## src/rtl/sc_divider_array.sv

```systemverilog
// sc_divider_array: multi-lane stochastic divider (JK or CORDIV), optional SC_DIV_WARMUP_EN ready flag
module sc_divider_array #(
  parameter int CHANNELS = 4,
  parameter int DEPTH = 8,
  parameter logic [7:0] SEED = 8'hA5
) (
  input  logic                clk,
  input  logic                rst,
  input  logic                en,
  input  logic                mode,
  input  logic [CHANNELS-1:0] a,
  input  logic [CHANNELS-1:0] b,
  output logic [CHANNELS-1:0] result,
  output logic                ready
);
  localparam int IW = $clog2(DEPTH);
  localparam logic [7:0] SEED_EFF = (SEED == 8'h00) ? 8'h01 : SEED;
  logic [7:0] lfsr;
  logic [IW-1:0] idx;
  assign idx = lfsr[IW-1:0];
  // shared history selector, advances on every enabled cycle in either mode
  always_ff @(posedge clk)
    if (rst) lfsr <= SEED_EFF;
    else if (en) lfsr <= {lfsr[6:0], lfsr[7] ^ lfsr[5] ^ lfsr[4] ^ lfsr[3]};
  for (genvar i = 0; i < CHANNELS; i++) begin : g_ch
    logic r;
    logic nxt;
    logic [DEPTH-1:0] hist;
    assign result[i] = r;
    // JK: set/reset/toggle/hold; CORDIV: pass a on b=1, else replay a random history bit
    always_comb nxt = mode ? (b[i] ? a[i] : hist[idx]) : (b[i] ? a[i] & ~r : a[i] | r);
    // lane state; history only shifts on CORDIV pushes
    always_ff @(posedge clk)
      if (rst) begin
        r <= 1'b0;
        hist <= '0;
      end else if (en) begin
        r <= nxt;
        if (mode && b[i]) hist <= {hist[DEPTH-2:0], a[i]};
      end
  end
`ifdef SC_DIV_WARMUP_EN
  localparam logic [IW:0] FULL = (IW+1)'(DEPTH);
  logic [IW:0] cnt;
  logic prev_mode;
  logic have_prev;
  // counts channel-0 pushes since the last mode change, saturating at DEPTH
  always_ff @(posedge clk)
    if (rst) begin
      cnt <= '0;
      prev_mode <= 1'b0;
      have_prev <= 1'b0;
    end else if (en) begin
      have_prev <= 1'b1;
      prev_mode <= mode;
      cnt <= (have_prev && mode != prev_mode) ? '0 : (mode && b[0] && cnt != FULL) ? cnt + 1'b1 : cnt;
    end
  assign ready = cnt == FULL;
`else
  assign ready = 1'b1;
`endif
endmodule

```

## config.mk

```make
export PLATFORM = ihp-sg13g2
export DESIGN_NAME = sc_divider_array
export DESIGN_NICKNAME = d
export VERILOG_FILES = /design/src/rtl/sc_divider_array.sv
export SDC_FILE = /design/constraint.sdc
export NUM_CORES = 1
export LEC_CHECK = 0
export BUFFER_PORTS_ARGS = -buffer_cell sg13g2_buf_4
export CORE_MARGIN = 20
export CORE_UTILIZATION = 39
export CTS_CLUSTER_SIZE = 5
export DETAILED_ROUTE_END_ITERATION = 10
export MAX_ROUTING_LAYER = Metal4
export PLACE_DENSITY_LB_ADDON = 0.15
export SKIP_CTS_REPAIR_TIMING = 1
export SLEW_MARGIN = 20
export SYNTH_ARGS = -nofsm -noshare
export SYNTH_HDL_FRONTEND = slang
export SYNTH_SLANG_ARGS = --single-unit
export TNS_END_PERCENT = 20
```

## constraint.sdc

```tcl
create_clock -name clk -period 0.9 [get_ports clk]
set_input_delay 0.18 -clock clk [delete_from_list [all_inputs] [get_ports clk]]
set_output_delay 0.18 -clock clk [all_outputs]
set_load 0.005 [all_outputs]
```

; Word-level counts from Yosys, hierarchy flattened
; Index checks and enable logic that the tools add are counted.
[totals]
mem_bits_ro = 0
mem_bits_rw = 0
out_inout_bits = 5
wordCells = 53
latchBits = 0
register_bits = 44
n_memories = 0
[classes]
n_eq_ne = 0
n_div = 0
mul = 0
addsub = 0
n_lt_le_gt_ge = 1
bitwise = 15
n_shift = 0
mux = 20
reduce_logical = 8
[ops]
columns = operator, n
row1 = 1-bit 2-to-1 mux, 16
row2 = 1-bit binary-select mux with 3-bit select, 4
row3 = 2-bit AND reduction, 4
row4 = 1-bit bitwise AND, 4
row5 = 1-bit logical AND, 4
row6 = 3-bit by 4-bit less-than comparator with 1-bit output (second input constant), 1
row7 = 1-bit NOT, 4
row8 = 1-bit bitwise OR, 4
row9 = 1-bit XOR, 3

; Logic depth before layout (Yosys ltp)
[logic_depth]
depth_word = 4
ltp_mapped = 6
ltp_nobuf = 4

; Worst setup path before layout
; Ideal clock, no wire load.
[synth_timing]
path_kind = register to register
start = register lfsr[2]
end = register g_ch[1].r
t_required_ps = 774
path_buffers = 2
path_stages_with_launch = 7
setup_ps = 126
synth_period_minus_slack_ps = 982
setup_slack_ps = -82
t_arrival_ps = 857
path_cell_list = dfrbpq_1 > buf_16 > buf_16 > mux2_1 > mux4_1 > nor4_2 > nor4_1
[synth_between]
elab_chain_len = 4
[synth_lines]
columns = item, line_no
row1 = "start, declared", 18  ; logic [7:0] lfsr;
row2 = "start signal, assigned", 24  ; else if (en) lfsr <= {lfsr[6:0], lfsr[7] ^ lfsr[5] ^ lfsr[4] ^ lfsr[3]};
row3 = 1-bit binary-select mux with 3-bit select, 31  ; always_comb nxt = mode ? (b[i] ? a[i] : hist[idx]) : (b[i] ? a[i] & ~r : a[i] | r);
row4 = 1-bit 2-to-1 mux (implied by the code), 31
row5 = 1-bit 2-to-1 mux (2 in a row), 31
row6 = "end signal, assigned", 38  ; r <= nxt;
row7 = "end, declared", 26  ; logic r;
; Every way passes these cells. The select of a mux whose other input is x is not followed.
; A chain may end at the register's enable or synchronous reset.

; Worst setup path in the final report
[layout_timing]
start = register lfsr[2]
end = register g_ch[2].r
[layout_between]
elab_chain_len = 4
[layout_lines]
columns = item, line_no
row1 = 1-bit binary-select mux with 3-bit select, 31
row2 = 1-bit 2-to-1 mux (implied by the code), 31
row3 = 1-bit 2-to-1 mux (2 in a row), 31
row4 = "end signal, assigned", 38
row5 = "end, declared", 26
; Every way passes these cells. The select of a mux whose other input is x is not followed.

==> flow_metrics.tcl <==
set metrics [dict create \
    synth-seq-area-share_pct 50.6 \
    p_int_mw 3.25 \
    insertion_delay_ns 0.24 \
    synth.cell_area_um2 4260 \
    violations "negative setup slack" \
    cp_slowest_cell "dfrbpq_2" \
    syn_area_per_cell_um2 17.1 \
    final_area_um2 5020 \
    die-height_um 145 \
    power_density_nw_per_um2 774 \
    synth_comb_area_leader "simple AND/OR/NAND/NOR gates" \
    cp-start-kind "register" \
    max_stage_delay_ns 0.23 \
    die_area_um2 20900 \
    areaGrowthSynthToFinish_pct 17.7 \
    synth-simple-area-share_pct 21.5 \
    fp.coreArea_um2 10200 \
    tns_ns -0.256 \
    final_cell_mix "nand2_1 (80), tiehi (45), dfrbpq_1 (42), a21oi_1 (41), buf_4 (28)" \
    worst_slew_pin_slew_ns 0.205 \
    fin_skew_ns 0.00574 \
    clock-sinks 44 \
    wl_um 6720 \
    leakage_nw 347 \
    route.metal3.wl_um 2960 \
    min_period_over_period_pct 109 \
    cap_violations 0 \
    clk_pin_slew_ns 0.05 \
    path_cells "buf_8, mux2_1, mux4_1, nor4_2, nor4_1" \
    worstSetupPathType "reg -> reg" \
    drive_gt1_share_pct 12.8 \
    gr-total-overflow 0 \
    yosysUniqueCellTypes 19 \
    yosys-top-cells-area "dfrbpq_1 (51%), nand2_1 (14%), a21oi_1 (8.7%)" \
    drv_fanout 0 \
    clk_path_buf_depth 2 \
    hold_class "in -> reg" \
    cts_tree "built" \
    cp_max_fo 5 \
    synth_compound_area_share_pct 9.57 \
    combPwrFrac_pct 8.6 \
    wl_metal4_um 69 \
    syn_inst 249 \
    ant_nets 0 \
    wl_per_cell_um 20.5 \
    clockPowerShare_pct 21.4 \
    crit_family "multiplexers" \
    start_util_pct 41.7 \
    fp.dieW_um 145 \
    setup_viol 4 \
    taps 0 \
    ios 17 \
    cp-end-kind "register" \
    hpwl_um 5030 \
    io_buffers 15 \
    rsz0062_at_grt "yes" \
    ys_seq_elements 44 \
    grt_max_degree 9 \
    grt_pass1_wl_um 11000 \
    routed_via_density 5.36 \
    status "finished with violations" \
    cts_root_buf "buf_4" \
    num_antenna_cells 0 \
    synth.mux.area_fraction_pct 11.7 \
    firstDrtPassIters 4 \
    switching_power_uw 634 \
    utilization_pct 49.0 \
    grt_util_all_layers_pct 6.45 \
    final_nets 337 \
    drc_errors 0 \
    worstPathArrival_ns 1.09 \
    final_common_cell "nand2_1" \
    slew_violations 0 \
    synth_ff_type "dfrbpq_1" \
    fin_ws_ns -0.0808 \
    yosysWarnings 1 \
    via_count 1754 \
    placed_cell_area_um2 4850 \
    cts_buffers 9 \
    hold_viol 0 \
    switching_share_pct 16.3 \
    synthXorXnorAreaFrac_pct 1.02 \
    drtIter0Drc 109 \
    timing.max_slew.rel_slack_pct 91.8 \
    synth_top_area_share_pct 50.6 \
    yosys.area.top_type "dfrbpq_1" \
    critPathRequiredTime_ns 1.01 \
    rows 26 \
    wl_metal2_um 3690 \
    htreeDepth 3 \
    path_buf_inv 1 \
    ir_drop_mv 7.54 \
    p_seq_share_pct 70.0 \
    grt_pass1_vias 1820 \
    fmax_ghz 1.02 \
    place.gp.congestion 0.585 \
    antenna_found_initial 0 \
    design_power_total_mw 3.88 \
    fin_crit_ns 0.981 \
]
## kinds of logic (layout without fill, tap and decap cells)
| kind of cell | count (synthesis) | count (layout) |
|---|---|---|
| AO/OA/AOI/OAI | 45 | 45 |
| flip-flops | 44 | 44 |
| buffers and inverters | 22 | 56 |
| multiplexers | 23 | 23 |
| other | 1 | 45 |
| XOR/XNOR | 3 | 3 |
| AND/OR/NAND/NOR | 111 | 111 |
## state kept, by name, indices dropped and copies added, names as in the netlist
register   flops
g_ch.r         4
g_ch.hist     32
lfsr           8
## worst register-to-register path, stage delays in order (launching register included)
cell and delay (ns):
dfrbpq_2 0.23, buf_8 0.09, mux2_1 0.15, mux4_1 0.20, nor4_2 0.12, nor4_1 0.06
## cell type report
type | count | area, µm²
Timing Repair Buffer | 42 | 499
Sequential cell | 44 | 2160
Inverter | 1 | 5.44
Fill cell | 598 | 5220
Clock buffer | 9 | 131
Clock inverter | 4 | 21.8
Multi-Input combinational cell | 182 | 1880
Tie cell | 45 | 327
## power groups by stage
stage | sequential (mW) | clock [mW] | combinational (mW)
floorplan | 2.73 | 0 | 0.251
global placement | 2.75 | 0 | 0.330
detailed placement | 2.75 | 0 | 0.333
CTS | 2.72 | 0.864 | 0.334
global route | 2.72 | 0.943 | 0.365
finish | 2.72 | 0.832 | 0.335
## Yosys cell counts (2+ instances only)
master and number:
dfrbpq_1 44, xnor2_1 3, a21oi_1 41, nor4_1 4
mux2_1 19, nor2_1 2, or2_1 4, nand2b_1 4
mux4_1 4, nor2b_1 4, buf_16 2, nor4_2 4
buf_1 18, and2_1 9, o21ai_1 4, nand2_1 80
## routing by layer
layer	part of all wire (%)	vias up	GRT usage (%)
Metal5	0	-	-
Metal4	1.0	0	0
Metal3	44	16	7.38
Metal2	55	762	11.7
Metal1	-	976	-
## final timing paths
kind / startpoint / to / slack, ns / cells after the start
hold reg to reg: g_ch[2].hist[7]$_SDFFE_PP0P_ / g_ch[2].hist[7]$_SDFFE_PP0P_ / 0.30 / 2
setup / recovery: lfsr[2]$_SDFFE_PP1P_ / g_ch[2].r$_SDFFE_PP0P_ / -0.08 / 5
hold / removal: a[3] / g_ch[3].hist[0]$_SDFFE_PP0P_ / 0.12 / 3
setup reg to reg: lfsr[2]$_SDFFE_PP1P_ / g_ch[2].r$_SDFFE_PP0P_ / -0.08 / 5
## per-stage QoR
stage | worst slack [ns] | hold WS (ns) | instances
after floorplan | -0.0562 | 0.278 | 293
after global placement | -0.0816 | 0.292 | 314
after detailed placement | -0.0880 | 0.292 | 314
after CTS | -0.112 | 0.113 | 327
after global routing | -0.115 | 0.105 | 327
final | -0.0808 | 0.123 | 327
(Power assumes the default switching activity.)
